**src/rtl/umul_pkg.sv**
```systemverilog
// Shared definitions for the 4x4 multiplier datapath and its accumulator.
package umul_pkg;

  localparam int PROD_W = 8;

  typedef enum logic [1:0] {
    ACCUM   = 2'd0,
    EMIT_HI = 2'd1,
    EMIT_LO = 2'd2
  } state_t;

  function automatic logic [15:0] zext_prod(
    input logic [PROD_W-1:0] p
  );
    return 16'(p);
  endfunction

endpackage

```
**src/rtl/sat_add.sv**
```systemverilog
// Combinational saturating adder: clamps to all-ones on carry out.
module sat_add #(
  parameter int ACC_W = 16
) (
  input  logic [ACC_W-1:0] a,
  input  logic [ACC_W-1:0] b,
  output logic [ACC_W-1:0] sum,
  output logic             sat
);

  logic [ACC_W:0] wide;

  assign wide = {1'b0, a} + {1'b0, b};
  assign sat  = wide[ACC_W];
  assign sum  = sat ? '1 : wide[ACC_W-1:0];

endmodule

```
**src/rtl/product_accumulator.sv**
```systemverilog
// Sums blocks of multiplier products with saturation and
// streams each block sum out as a high byte then a low byte.
module product_accumulator
  import umul_pkg::*;
#(
  parameter int ACC_W     = 16,
  parameter int BLOCK_LEN = 4
) (
  input  logic              clk,
  input  logic              rst,
  input  logic [PROD_W-1:0] prod_in,
  input  logic              prod_valid,
  output logic              prod_ready,
  input  logic              clear,
  output logic [7:0]        out,
  output logic              out_sel,
  output logic              out_valid,
  input  logic              out_ready,
  output logic              ovf
);

  localparam logic [7:0] LAST = 8'(BLOCK_LEN - 1);

  state_t           state;
  logic [ACC_W-1:0] acc;
  logic [ACC_W-1:0] sum;
  logic [ACC_W-1:0] nxt;
  logic [7:0]       count;
  logic             ovf_int;
  logic             sat;
  logic [15:0]      pz;
  logic             hs;

  function automatic logic [7:0] hi_byte(
    input logic [ACC_W-1:0] s
  );
    logic [15:0] w;
    w = 16'(s);
    return w[15:8];
  endfunction

  assign pz         = zext_prod(prod_in);
  assign prod_ready = (state == ACCUM) && !clear;
  assign hs         = prod_valid && prod_ready;

  sat_add #(
    .ACC_W(ACC_W)
  ) u_add (
    .a  (acc),
    .b  (pz[ACC_W-1:0]),
    .sum(nxt),
    .sat(sat)
  );

  always_ff @(posedge clk or posedge rst) begin
    if (rst) begin
      state     <= ACCUM;
      acc       <= '0;
      sum       <= '0;
      count     <= '0;
      ovf_int   <= 1'b0;
      out       <= '0;
      out_sel   <= 1'b0;
      out_valid <= 1'b0;
      ovf       <= 1'b0;
    end else begin
      unique case (state)
        ACCUM: begin
          if (clear) begin
            acc     <= '0;
            count   <= '0;
            ovf_int <= 1'b0;
          end else if (hs) begin
            acc     <= nxt;
            ovf_int <= ovf_int | sat;
            if (count == LAST) begin
              // High byte is loaded straight from the adder
              sum       <= nxt;
              count     <= '0;
              out       <= hi_byte(nxt);
              out_sel   <= 1'b1;
              out_valid <= 1'b1;
              ovf       <= ovf_int | sat;
              state     <= EMIT_HI;
            end else begin
              count <= count + 8'd1;
            end
          end
        end
        EMIT_HI: begin
          if (out_ready) begin
            out     <= sum[7:0];
            out_sel <= 1'b0;
            state   <= EMIT_LO;
          end
        end
        EMIT_LO: begin
          if (out_ready) begin
            out_valid <= 1'b0;
            ovf       <= 1'b0;
            acc       <= '0;
            ovf_int   <= 1'b0;
            state     <= ACCUM;
          end
        end
        default: state <= ACCUM;
      endcase
    end
  end

endmodule

```
**config.mk**
```make
export PLATFORM = asap7
export DESIGN_NAME = product_accumulator
export DESIGN_NICKNAME = d
export VERILOG_FILES = /design/src/rtl/umul_pkg.sv /design/src/rtl/sat_add.sv /design/src/rtl/product_accumulator.sv
export SDC_FILE = /design/constraint.sdc
export NUM_CORES = 1
export LEC_CHECK = 0
export ABC_AREA = 1
export BUFFER_PORTS_ARGS = -buffer_cell BUFx2_ASAP7_75t_R
export CORE_ASPECT_RATIO = 1.5
export CORE_UTILIZATION = 60
export CORNER = BC
export DETAILED_ROUTE_END_ITERATION = 8
export PLACE_DENSITY = 0.92
export SYNTH_ARGS = -nofsm -noshare
export SYNTH_HDL_FRONTEND = slang
export SYNTH_SLANG_ARGS = --single-unit
export TNS_END_PERCENT = 50
```
**constraint.sdc**
```tcl
# times in ps, capacitances in fF
create_clock -name clk -period 555 [get_ports clk]
set_input_delay 27.75 -clock clk [delete_from_list [all_inputs] [get_ports clk]]
set_output_delay 27.75 -clock clk [all_outputs]
set_load 5 [all_outputs]
```
==> results of run 1 <==
## routing by layer
metal | vias to the layer above | GRT usage (%)
M7 | - | 0
M6 | 0 | 0
M5 | 0 | 2.55
M4 | 45 | 2.01
M3 | 218 | 22.4
M2 | 1936 | 18.7
M1 | 1359 | -
## cells by family after synthesis
kind of cell               share of synthesized area, %
AOI/OAI and AO/OA                                  22.6
xor gates and xnor gates                           6.11
adders and majority gates                         0.400
buffers and inverters                              8.48
DFF                                                34.2
other                                            0.0857
and+or+nand+nor                                    28.2
## worst paths after layout
| kind | from | depth (start not counted) | slack [ps] | to |
|---|---|---|---|---|
| worst min-delay path | clear | 3 | 4 | count[2]$_DFFE_PP0P_ |
| min in group asynchronous | rst | 3 | 8 | out[2]$_DFFE_PP0P_ |
| worst max-delay path | state[0]$_DFFE_PP0P_ | 7 | 220 | sum[2]$_DFFE_PP0P_ |
| max in group asynchronous | rst | 3 | 510 | ovf$_DFFE_PP0P_ |
| worst min register to register | count[2]$_DFFE_PP0P_ | 1 | 44 | count[2]$_DFFE_PP0P_ |
| worst max register to register | state[0]$_DFFE_PP0P_ | 7 | 220 | sum[2]$_DFFE_PP0P_ |
## final cells by class
type	count	share of cell area, %
Clock buffer	8	1.73
Tie cell	46	3.52
Multi-Input combinational cell	273	51.1
Inverter	72	5.58
Tap cell	82	4.18
Sequential cell	46	30.5
Timing Repair Buffer	26	3.34
## sequential cells by signal, summed over array words and instances, names as in the netlist
| register | count |
|---|---|
| out_sel | 1 |
| ovf | 1 |
| out | 8 |
| acc | 16 |
| sum | 8 |
| count | 8 |
| ovf_int | 1 |
| state | 2 |
| out_valid | 1 |
## synth_stat cells, types with 9 or more instances
master	instances
AND2x2_ASAP7_75t_R	11
AND3x1_ASAP7_75t_R	15
AO21x1_ASAP7_75t_R	19
AOI21x1_ASAP7_75t_R	26
DFFASRHQNx1_ASAP7_75t_R	46
INVx1_ASAP7_75t_R	69
NAND2x1_ASAP7_75t_R	60
NOR2x1_ASAP7_75t_R	41
OA21x2_ASAP7_75t_R	9
OAI21x1_ASAP7_75t_R	27
OAI22x1_ASAP7_75t_R	9
XOR2x2_ASAP7_75t_R	11
## through the flow
stage               area (um2)  worst slack [ps]  hold WS [ps]  std cells
global route              57.2               209          2.98        553
floorplan                 53.0               302          22.9        447
CTS                       57.2               225          3.93        553
finish                    57.2               220          3.80        553
global placement          56.1               237          39.8        544
detailed placement        56.1               227          39.9        544
## power by group through the flow
stage / Combinational, mW / Sequential, mW / Clock, mW
final: 0.443 / 0.202 / 0.0838
after global routing: 0.461 / 0.204 / 0.0873
after CTS: 0.442 / 0.201 / 0.0834
after detailed placement: 0.441 / 0.204 / 0
after global placement: 0.435 / 0.203 / 0
after floorplan: 0.408 / 0.193 / 0
## worst max-delay path, stage by stage, from the launching register on
cell and delay [ps]:
DFFASRHQNx1_ASAP7_75t_R 62, NAND2x1_ASAP7_75t_R 27, NOR2x1_ASAP7_75t_R 20, NAND2x1_ASAP7_75t_R 47, INVx1_ASAP7_75t_R 54, NAND2x1_ASAP7_75t_R 56, INVx1_ASAP7_75t_R 36, AOI21x1_ASAP7_75t_R 14
## what timing repair did
action                                  in CTS  in global routing
endpoints found under the setup margin       0                  0
hold endpoints to repair                     1                  0
hold buffers                                 1                  0
==> key figures, run 1 <==
Outcome
  – Result of the run: finished clean

Global routing
  – Maximum number of pins on one net before global-route repair: 47
  – Via count of the first global-routing pass: 3444
  – GRT Resource Usage Total: 9.51%
  – Gr ovfl total: 0
  – First-pass GRT wire length: 1560 um

Routing
  – Router iterations before antenna repair: 4
  – Uppermost layer routed: M5
  – Wire length the detailed router placed on M2: 284 um
  – Total via count in the routed design: 3558
  – Detailed-routed wire length on M4: 68 um
  – Count of unresolved DRC violations after routing: 0
  – Via/cell ratio: 6.43
  – Routed WL: 929 um
  – Detailed-route wire length per cell: 1.68 um
  – Detailed router's first-iteration violation count: 38
  – Detailed-routed wire length on M3: 543 um
  – Number of routed nets with antenna violations: 0

STA
  – Final clock period utilization by the worst path: 60.3%
  – Max Freq: 2990 MHz
  – Final count of pins violating max slew: 0
  – Fin crit period: 335 ps
  – Setup repair after global routing missed its margin: no
  – Final count of hold timing violations: 0
  – Worst clock skew: 3.05 ps
  – Final count of negative-setup-slack endpoints: 0
  – Max_slew headroom: 61.4%
  – Actual slew at the worst max-slew pin: 124 ps
  – Sum Neg Setup Slack: 0 ps

Synth
  – Fraction of registers with async set or reset after synthesis: 100%
  – Primary FF master, synth: DFFASRHQNx1_ASAP7_75t_R
  – Post-synthesis cell type with the largest combined area: DFFASRHQNx1_ASAP7_75t_R
  – Post-synth top area share: 34.2%
  – Share of the yosys chip area belonging to registers: 34.2%
  – Avg Synthesized Cell Area: 0.127 um2
  – Post-Syn Instances: 402
  – Largest cells by area after synthesis: DFFASRHQNx1_ASAP7_75t_R, NAND2x1_ASAP7_75t_R, NOR2x1_ASAP7_75t_R
  – Distinct cells, synth: 39
  – Yosys Warn Count: 1
  – Cell Area, Synth: 51.1 um2
  – Count of state elements after synthesis: 46

Floorplanning
  – Chip Height: 13.3 um
  – Effective utilization at floorplan: 61.4%
  – Core box area: 83.1 um2
  – Top-level port count: 25
  – Placement Rows: 41
  – Horizontal die dimension: 9.53 um
  – Full die area: 127 um2

Pwr
  – Power Dens Cells: 12700 mW/mm2
  – Worst-case vdd ir drop: 0.00515 V
  – Logic pwr share: 60.8%
  – Leakage power total: 29.9 nW
  – Switching power total: 0.346 mW
  – Final Total Pwr: 0.729 mW
  – Clock power share: 11.5%
  – Int Pwr: 0.382 mW
  – Reg power frac: 27.7%
  – Switching part of the total power: 47.5%

Clock tree
  – Number of buffers created by CTS: 5
  – Maximum clock insertion buffer count: 2
  – Register clock-pin slew on the reported worst setup and hold paths: 19 ps
  – Number of sinks on the clock net: 46
  – Maximum level of the CTS H-tree: 2
  – Root buf cell: BUFx4_ASAP7_75t_R
  – Number of gates resized after cts: 0
  – Source-to-sink clock delay at the later pin of the worst-skew pair: 43 ps
  – Clock tree from TritonCTS: done
  – Buffer count from post-CTS setup fixing: 0

Cells and area
  – Finished Core Util: 68.8%
  – Total area of sequential cells: 17.4 um2
  – Count of nets after finishing: 484
  – Fill cell count: 420
  – Top library cells by usage in the layout, fill and taps aside: INVx1_ASAP7_75t_R, NAND2x1_ASAP7_75t_R, DFFASRHQNx1_ASAP7_75t_R, TIEHIx1_ASAP7_75t_R, NOR2x1_ASAP7_75t_R
  – Area occupied by multi-input gates: 29.2 um2
  – Proportion of layout cells with a drive suffix above 1: 19.1%
  – Area growth from synthesis to layout: 12.0%
  – Most common cell after layout, fill and taps aside: INVx1_ASAP7_75t_R
  – Antenna Cells: 0

Placed design
  – Port buffer count: 24
  – Detailed-placement wirelength estimate: 745 um
  – Gp weighted congestion: 0.596

Critical path
  – Arrival time at the worst endpoint: 364 ps
  – Worst Setup Start Kind: flop
  – Required time of the critical path: 585 ps
  – Critical path fanouts, max: 14
  – CP endpoint kind: flop
  – Setup CP Type: reg -> reg

Flow run
  – Number of violations of the max-capacitance limit: 0

Hold path
  – Class of the tightest hold or removal check: in -> reg
No activity file was read; power rests on OpenSTA's default activity.
==> run 2, diff against run 1 <==
--- a/config.mk
+++ b/config.mk
@@ -5,13 +5,13 @@
 export SDC_FILE = /design/constraint.sdc
 export NUM_CORES = 1
 export LEC_CHECK = 0
-export ABC_AREA = 1
+export ABC_AREA = 0
 export BUFFER_PORTS_ARGS = -buffer_cell BUFx2_ASAP7_75t_R
 export CORE_ASPECT_RATIO = 1.5
-export CORE_UTILIZATION = 60
+export CORE_UTILIZATION = 55
 export CORNER = BC
 export DETAILED_ROUTE_END_ITERATION = 8
-export PLACE_DENSITY = 0.92
+export PLACE_DENSITY = 0.9
 export SYNTH_ARGS = -nofsm -noshare
 export SYNTH_HDL_FRONTEND = slang
 export SYNTH_SLANG_ARGS = --single-unit
==> constraint.sdc (replaced) <==
# times in ps, capacitances in fF
create_clock -name clk -period 275 [get_ports clk]
set_input_delay 13.75 -clock clk [delete_from_list [all_inputs] [get_ports clk]]
set_output_delay 13.75 -clock clk [all_outputs]
set_load 5 [all_outputs]
==> run 2 against run 1 <==
Against the previous run: final cell count shrank 14%; design area fell by 9.1%; critical path type unchanged; sequential cell count did not move; highest routed layer unchanged; global-route usage is 0.57 points lower; worst setup slack lost 210 ps; clock skew decreased by 0.46 ps; register-to-register slack worse by 210 ps; area after synthesis down 12%; clock-buffer cell count down 1; die area shrank 3.7%.
==> key figures, run 2 <==
Critical path
  – Critical path fanouts, max: 6 (was 14)
  – Worst setup path endpoint: out[2]$_DFFE_PP0P_ (was sum[2]$_DFFE_PP0P_)
  – Required time of the critical path: 305 ps (was 585 ps)
  – Cells on worst reg2reg path: 11 (was 7)
  – Worst Setup Start Kind: flop (unchanged)
  – Critical path launch point: acc[0]$_DFFE_PP0P_ (was state[0]$_DFFE_PP0P_)
  – Setup CP Type: reg -> reg (unchanged)
  – Launching point of the worst reg2reg path: acc[0]$_DFFE_PP0P_ (was state[0]$_DFFE_PP0P_)
  – Arrival time at the worst endpoint: 299 ps (was 364 ps)
  – CP endpoint kind: flop (unchanged)
  – Setup slack of the worst register-to-register path: 5 ps (was 220 ps)
  – Worst flop-to-flop path endpoint: out[2]$_DFFE_PP0P_ (was sum[2]$_DFFE_PP0P_)

STA
  – Max_slew headroom: 66.0% (was 61.4%)
  – Final count of pins violating max slew: 0 (unchanged)
  – Final clock period utilization by the worst path: 98.1% (was 60.3%)
  – Worst clock skew: 2.58 ps (was 3.05 ps)
  – Actual slew at the worst max-slew pin: 109 ps (was 124 ps)
  – Final count of negative-setup-slack endpoints: 0 (unchanged)
  – Max Freq: 3710 MHz (was 2990 MHz)
  – Fin crit period: 270 ps (was 335 ps)
  – Final count of hold timing violations: 0 (unchanged)

Cells and area
  – Top library cells by usage in the layout, fill and taps aside: DFFASRHQNx1_ASAP7_75t_R, TIEHIx1_ASAP7_75t_R, INVx1_ASAP7_75t_R (was INVx1_ASAP7_75t_R, NAND2x1_ASAP7_75t_R, DFFASRHQNx1_ASAP7_75t_R, TIEHIx1_ASAP7_75t_R, NOR2x1_ASAP7_75t_R)
  – Final cell area excluding filler cells: 52.0 um2 (was 57.2 um2)
  – Area growth from synthesis to layout: 16.3% (was 12.0%)
  – Final std cells w/o fill: 477 (was 553)
  – Count of nets after finishing: 411 (was 484)
  – Finished Core Util: 66.1% (was 68.8%)
  – Proportion of layout cells with a drive suffix above 1: 31.2% (was 19.1%)
  – Antenna Cells: 0 (unchanged)
  – Max reg flops: 16 (unchanged)
  – Register with the highest flop count: acc (unchanged)

Clock tree
  – Register clock-pin slew on the reported worst setup and hold paths: 20 ps (was 19 ps)
  – Maximum clock insertion buffer count: 2 (unchanged)
  – Number of buffers created by CTS: 5 (unchanged)
  – Source-to-sink clock delay at the later pin of the worst-skew pair: 43 ps (about the same)
  – Number of sinks on the clock net: 46 (unchanged)
  – Maximum level of the CTS H-tree: 2 (unchanged)
  – Number of gates resized after cts: 0 (unchanged)
  – Clock tree from TritonCTS: done (unchanged)
  – Root buf cell: BUFx4_ASAP7_75t_R (unchanged)

Global routing
  – GRT Resource Usage Total: 8.94% (was 9.51%)
  – Maximum number of pins on one net before global-route repair: 47 (unchanged)
  – First-pass GRT wire length: 1410 um (was 1560 um)
  – Gr ovfl total: 0 (unchanged)
  – Via count of the first global-routing pass: 3068 (was 3444)

Synth
  – Fraction of registers with async set or reset after synthesis: 100% (unchanged)
  – Adder-Cell Fraction of Synth Area: 1.92% (was 0.400%)
  – Distinct cells, synth: 40 (was 39)
  – Synth cell count leaders: DFFASRHQNx1_ASAP7_75t_R, INVx1_ASAP7_75t_R, AO21x1_ASAP7_75t_R (was INVx1_ASAP7_75t_R, NAND2x1_ASAP7_75t_R, DFFASRHQNx1_ASAP7_75t_R)
  – Dominant combinational cell family by area after synthesis: compound AO/OA/AOI/OAI gates (was simple AND/OR/NAND/NOR gates)
  – Simple logic cell fraction of the synthesized area: 17.8% (was 28.2%)
  – Complex-gate fraction of the synthesized area: 27.6% (was 22.6%)
  – Post-Syn Instances: 318 (was 402)
  – Most instantiated library cell after synthesis: DFFASRHQNx1_ASAP7_75t_R (was INVx1_ASAP7_75t_R)
  – Count of state elements after synthesis: 46 (unchanged)
  – Avg Synthesized Cell Area: 0.141 um2 (was 0.127 um2)
  – Cell Area, Synth: 44.7 um2 (was 51.1 um2)
  – Primary FF master, synth: DFFASRHQNx1_ASAP7_75t_R (unchanged)
  – Yosys Warn Count: 1 (unchanged)
  – Post-synth top area share: 39.0% (was 34.2%)
  – Post-synthesis cell type with the largest combined area: DFFASRHQNx1_ASAP7_75t_R (unchanged)
  – Share of the yosys chip area belonging to registers: 39.0% (was 34.2%)
  – Parity-gate share of the synthesized area counting xor and xnor cells: 7.21% (was 6.11%)
  – Largest cells by area after synthesis: DFFASRHQNx1_ASAP7_75t_R, AO21x1_ASAP7_75t_R, XNOR2x2_ASAP7_75t_R (was DFFASRHQNx1_ASAP7_75t_R, NAND2x1_ASAP7_75t_R, NOR2x1_ASAP7_75t_R)

Floorplanning
  – Effective utilization at floorplan: 56.8% (was 61.4%)
  – Placement Rows: 40 (was 41)
  – Chip Height: 13.0 um (was 13.3 um)
  – Top-level port count: 25 (unchanged)
  – Core box area: 78.7 um2 (was 83.1 um2)
  – Horizontal die dimension: 9.36 um (was 9.53 um)
  – Full die area: 122 um2 (was 127 um2)

Routing
  – Router iterations before antenna repair: 4 (unchanged)
  – Count of unresolved DRC violations after routing: 0 (unchanged)
  – Via/cell ratio: 6.78 (was 6.43)
  – Detailed-route wire length per cell: 1.77 um (was 1.68 um)
  – Total via count in the routed design: 3235 (was 3558)
  – Number of routed nets with antenna violations: 0 (unchanged)
  – Detailed router's first-iteration violation count: 70 (was 38)
  – Routed WL: 844 um (was 929 um)

Pwr
  – Clock power share: 19.0% (was 11.5%)
  – Switching power total: 0.343 mW (was 0.346 mW)
  – Reg power frac: 38.3% (was 27.7%)
  – Int Pwr: 0.572 mW (was 0.382 mW)
  – Leakage power total: 27.9 nW (was 29.9 nW)
  – Power Dens Cells: 17600 mW/mm2 (was 12700 mW/mm2)
  – Switching part of the total power: 37.5% (was 47.5%)
  – Worst-case vdd ir drop: 0.00431 V (was 0.00515 V)
  – Logic pwr share: 42.7% (was 60.8%)

Placed design
  – Gp weighted congestion: 0.555 (was 0.596)
  – Placed instance area: 50.3 um2 (was 56.1 um2)
  – Detailed-placement wirelength estimate: 636 um (was 745 um)
  – Port buffer count: 24 (unchanged)
  – Inst Count DP: 462 (was 544)

Flow run
  – Number of violations of the max-capacitance limit: 0 (unchanged)

Hold path
  – Class of the tightest hold or removal check: in -> async (was in -> reg)

Outcome
  – Result of the run: finished clean (unchanged)
## run 2: cell types whose count changed after synthesis, moves of 6 or more
| cell | previous run | this run |
|---|---|---|
| AO32x1_ASAP7_75t_R | 4 | 10 |
| INVx1_ASAP7_75t_R | 69 | 38 |
| BUFx2_ASAP7_75t_R | 4 | 10 |
| OAI21x1_ASAP7_75t_R | 27 | 14 |
| OA21x2_ASAP7_75t_R | 9 | 21 |
| AO21x1_ASAP7_75t_R | 19 | 28 |
| XOR2x2_ASAP7_75t_R | 11 | 5 |
| OAI22x1_ASAP7_75t_R | 9 | 1 |
| NAND2x1_ASAP7_75t_R | 60 | 15 |
| AND2x2_ASAP7_75t_R | 11 | 17 |
| NOR2x1_ASAP7_75t_R | 41 | 13 |
| AOI21x1_ASAP7_75t_R | 26 | 11 |
| OR3x1_ASAP7_75t_R | 2 | 11 |
| XNOR2x2_ASAP7_75t_R | 3 | 14 |
## run 2: power by group through the flow
stage	Clock (mW)	Combinational [mW]	Sequential [mW]
floorplan	0	0.324	0.346
global placement	0	0.376	0.355
detailed placement	0	0.381	0.357
CTS	0.175	0.384	0.351
global route	0.183	0.408	0.355
finish	0.174	0.391	0.351
## run 2: final cells by class
type,count,area (um2)
inverters,39,1.75
clock buffers,7,0.977
tie cells,46,2.01
repair buffers,40,3.13
fillers,392,26.7
multi-input cells,219,24.4
well taps,80,2.33
flip-flops and latches,46,17.4
## run 2: what timing repair did
action / 4_1_cts / 5_1_grt
hold endpoints to repair: 12 / 0
endpoints found under the setup margin: 0 / 1
setup buffers: 0 / 3
hold buffers: 5 / 0
## run 2: worst min-delay path by stage
stage | from | endpoint | slack (ps) | cells past startpoint
global route | rst | out_valid$_DFFE_PP0P_ | 2 | 3
detailed placement | out_ready | out_sel$_DFFE_PP0P_ | 39 | 3
finish | rst | out_valid$_DFFE_PP0P_ | 0.9 | 3
floorplan | prod_in[0] | acc[0]$_DFFE_PP0P_ | 21 | 2
global placement | out_ready | out_sel$_DFFE_PP0P_ | 38 | 3
CTS | rst | count[6]$_DFFE_PP0P_ | 2 | 3
## run 2: worst max-delay path, stage by stage, from the launching register on
cell	delay, ps
DFFASRHQNx1_ASAP7_75t_R	45
INVx1_ASAP7_75t_R	14
NAND2x1_ASAP7_75t_R	11
FAx1_ASAP7_75t_R	24
MAJx2_ASAP7_75t_R	24
OA211x2_ASAP7_75t_R	22
AOI221x1_ASAP7_75t_R	14
BUFx3_ASAP7_75t_R	20
BUFx6f_ASAP7_75t_R	15
OR3x4_ASAP7_75t_R	35
XNOR2x2_ASAP7_75t_R	20
AOI21x1_ASAP7_75t_R	9
## run 2: logic make-up after synthesis
group	count (synthesis)
xor+xnor	20
simple gates	86
compound gates	107
flops	46
buf+inv	52
fa+ha+maj	6
other cells	1
## run 2: metal layers
layer | up-vias | global-route usage, % | wire (um)
M7 | - | 0 | 0
M6 | 0 | 0 | 0
M5 | 0 | 2.42 | 18
M4 | 24 | 1.84 | 77
M3 | 192 | 21.3 | 490
M2 | 1805 | 17.5 | 258
M1 | 1214 | - | -
## run 2: stage by stage
stage	total power [mW]	setup TNS, ps	setup WS [ps]	hold WS, ps
after detailed placement	0.738	0	12.7	38.8
after global placement	0.731	0	18.1	37.6
final	0.915	0	5.35	0.901
after floorplan	0.670	-32.0	-7.84	21.0
after global routing	0.946	-0.240	-0.240	2.26
after CTS	0.909	0	6.98	1.60
==> run 3, diff against run 2 <==
--- a/config.mk
+++ b/config.mk
@@ -12,6 +12,7 @@
 export CORNER = BC
 export DETAILED_ROUTE_END_ITERATION = 8
 export PLACE_DENSITY = 0.9
+export SETUP_SLACK_MARGIN = 20.0
 export SYNTH_ARGS = -nofsm -noshare
 export SYNTH_HDL_FRONTEND = slang
 export SYNTH_SLANG_ARGS = --single-unit
==> run 3 against run 2 <==
Against the previous run: the run now ends with hold timing unresolved; register-to-register slack better by 6 ps; clock skew rose by 0.53 ps; global-route usage grew 0.077 points; via count up 0.77%; combinational power rose by 1%; critical path depth fell by 1; total power shrank 2.3%; sequential share of layout area is 0.29 points lower; maximum frequency rose by 2.4%.
==> key figures, run 3 (synthesis results as in run 2) <==
Pwr
  – Power Dens Cells: 17000 mW/mm2 (was 17600 mW/mm2)
  – Switching power total: 0.348 mW (was 0.343 mW)
  – Leakage power total: 28.1 nW (was 27.9 nW)
  – Switching part of the total power: 38.9% (was 37.5%)
  – Worst-case vdd ir drop: 0.00470 V (was 0.00431 V)
  – Logic pwr share: 44.3% (was 42.7%)
  – Int Pwr: 0.546 mW (was 0.572 mW)
  – Clock power share: 16.7% (was 19.0%)
  – Reg power frac: 39.1% (was 38.3%)

Hold path
  – Class of the tightest hold or removal check: in -> async (unchanged)

Flow run
  – Number of violations of the max-capacitance limit: 0 (unchanged)

Floorplanning
  – Placement Rows: 40 (unchanged)
  – Top-level port count: 25 (unchanged)
  – Chip Height: 13.0 um (unchanged)
  – Horizontal die dimension: 9.36 um (unchanged)
  – Full die area: 122 um2 (unchanged)
  – Core box area: 78.7 um2 (unchanged)
  – Effective utilization at floorplan: 56.8% (unchanged)

Routing
  – Number of routed nets with antenna violations: 0 (unchanged)
  – Detailed-route wire length per cell: 1.79 um (was 1.77 um)
  – Total via count in the routed design: 3260 (was 3235)
  – Routed WL: 863 um (was 844 um)
  – Detailed router's first-iteration violation count: 58 (was 70)
  – Router iterations before antenna repair: 4 (unchanged)
  – Count of unresolved DRC violations after routing: 0 (unchanged)
  – Via/cell ratio: 6.75 (was 6.78)

Global routing
  – Maximum number of pins on one net before global-route repair: 47 (unchanged)
  – Via count of the first global-routing pass: 3033 (was 3068)
  – First-pass GRT wire length: 1400 um (was 1410 um)
  – Gr ovfl total: 0 (unchanged)
  – GRT Resource Usage Total: 9.01% (was 8.94%)

Clock tree
  – Number of buffers created by CTS: 5 (unchanged)
  – Root buf cell: BUFx4_ASAP7_75t_R (unchanged)
  – Number of sinks on the clock net: 46 (unchanged)
  – Clock tree from TritonCTS: done (unchanged)
  – Maximum level of the CTS H-tree: 2 (unchanged)
  – Maximum clock insertion buffer count: 2 (unchanged)
  – Register clock-pin slew on the reported worst setup and hold paths: 20 ps (about the same)
  – Source-to-sink clock delay at the later pin of the worst-skew pair: 44 ps (was 43 ps)

Cells and area
  – Top library cells by usage in the layout, fill and taps aside: DFFASRHQNx1_ASAP7_75t_R, TIEHIx1_ASAP7_75t_R, INVx1_ASAP7_75t_R (unchanged)
  – Register with the highest flop count: acc (unchanged)
  – Count of nets after finishing: 416 (was 411)
  – Antenna Cells: 0 (unchanged)
  – Finished Core Util: 66.6% (was 66.1%)
  – Area occupied by multi-input gates: 24.7 um2 (was 24.4 um2)
  – Max reg flops: 16 (unchanged)
  – Fill cell count: 407 (was 392)
  – Total area of sequential cells: 17.4 um2 (unchanged)
  – Proportion of layout cells with a drive suffix above 1: 32.3% (was 31.2%)
  – Area growth from synthesis to layout: 17.4% (was 16.3%)

STA
  – Max_slew headroom: 64.5% (was 66.0%)
  – Actual slew at the worst max-slew pin: 113 ps (was 109 ps)
  – Final count of hold timing violations: 8 (was 0)
  – Max Freq: 3800 MHz (was 3710 MHz)
  – Final count of pins violating max slew: 0 (unchanged)
  – Worst hold slack: -0.770 ps (was 0.901 ps)
  – Worst clock skew: 3.11 ps (was 2.58 ps)
  – Final count of negative-setup-slack endpoints: 0 (unchanged)
  – Worst Setup Slack, final: 11.8 ps (was 5.35 ps)
  – Setup repair after global routing missed its margin: yes
  – Final clock period utilization by the worst path: 95.7% (was 98.1%)
  – Fin crit period: 263 ps (was 270 ps)

Critical path
  – Arrival time at the worst endpoint: 293 ps (was 299 ps)
  – Setup slack of the worst register-to-register path: 12 ps (was 5 ps)
  – Worst setup path endpoint: sum[7]$_DFFE_PP0P_ (was out[2]$_DFFE_PP0P_)
  – Critical path launch point: acc[0]$_DFFE_PP0P_ (unchanged)
  – Worst Setup Start Kind: flop (unchanged)
  – Worst flop-to-flop path endpoint: sum[7]$_DFFE_PP0P_ (was out[2]$_DFFE_PP0P_)
  – Cells on worst reg2reg path: 10 (was 11)
  – CP endpoint kind: flop (unchanged)
  – Setup CP Type: reg -> reg (unchanged)
  – Critical path fanouts, max: 7 (was 6)
  – Required time of the critical path: 305 ps (about the same)
  – Launching point of the worst reg2reg path: acc[0]$_DFFE_PP0P_ (unchanged)

Placed design
  – Gp weighted congestion: 0.548 (was 0.555)
  – Detailed-placement wirelength estimate: 643 um (was 636 um)
  – Port buffer count: 24 (unchanged)
  – Setup slack at placement: 1.08 ps (was 12.7 ps)

Outcome
  – Result of the run: complete, but fails checks (was finished clean)
  – Failing checks: hold timing
-- run 3: what timing repair did --
item,4_1_cts,5_1_grt
resized for setup,1,0
pin swaps,3,3
endpoints found under the hold margin,11,0
cloned,1,0
setup buffers,3,3
endpoints found under the setup margin,30,30
hold buffers,4,0
-- run 3: stage by stage --
stage          power (mW)  std cells  TNS [ps]  instance area [um2]
3_5_place_dp        0.740        464         0                 50.5
2_1_floorplan       0.670        363     -29.9                 46.7
6_report            0.894        483         0                 52.5
5_1_grt             0.923        483         0                 52.5
4_1_cts             0.891        480         0                 52.2
3_3_place_gp        0.733        464         0                 50.5
-- run 3: metal layers --
layer | global-route usage (%) | wire length [um] | vias up
M7 | 0 | 0 | -
M6 | 0 | 0 | 0
M1 | - | - | 1226
M3 | 21.4 | 491 | 232
M2 | 17.4 | 254 | 1776
M5 | 2.70 | 26 | 0
M4 | 1.88 | 91 | 26
-- run 3: worst min path at each step --
stage                     cells after the start  slack, ps                    to        from
after global placement                        3         38   out_sel$_DFFE_PP0P_   out_ready
after floorplan                               2         21    acc[0]$_DFFE_PP0P_  prod_in[0]
after CTS                                     3        0.8  count[1]$_DFFE_PP0P_         rst
after detailed placement                      3         38   out_sel$_DFFE_PP0P_   out_ready
final                                         3       -0.8  count[1]$_DFFE_PP0P_         rst
after global routing                          4          2   out_sel$_DFFE_PP0P_   out_ready
-- run 3: area by class of cell --
cell class	instances	area share (%)
repair buffers	44	6.56
tie cells	46	3.84
multi-input cells	220	47.0
inverters	39	3.34
flip-flops and latches	46	33.2
well taps	80	4.45
clock buffers	6	1.31
clock inverters	2	0.278
-- run 3: power groups by stage --
stage | clock network, mW | registers (mW) | logic [mW]
2_1_floorplan | 0 | 0.346 | 0.324
3_3_place_gp | 0 | 0.354 | 0.379
3_5_place_dp | 0 | 0.356 | 0.385
4_1_cts | 0.150 | 0.349 | 0.392
5_1_grt | 0.156 | 0.354 | 0.413
6_report | 0.149 | 0.349 | 0.396
-- run 3: critical path: stages, from the launching register on --
cell                     delay [ps]
DFFASRHQNx1_ASAP7_75t_R          45
INVx1_ASAP7_75t_R                14
NAND2x1_ASAP7_75t_R              12
FAx1_ASAP7_75t_R                 23
MAJx2_ASAP7_75t_R                23
OA211x2_ASAP7_75t_R              21
AOI221x1_ASAP7_75t_R             17
BUFx3_ASAP7_75t_R                26
NOR3x1_ASAP7_75t_R               25
BUFx3_ASAP7_75t_R                21
OA31x2_ASAP7_75t_R               19
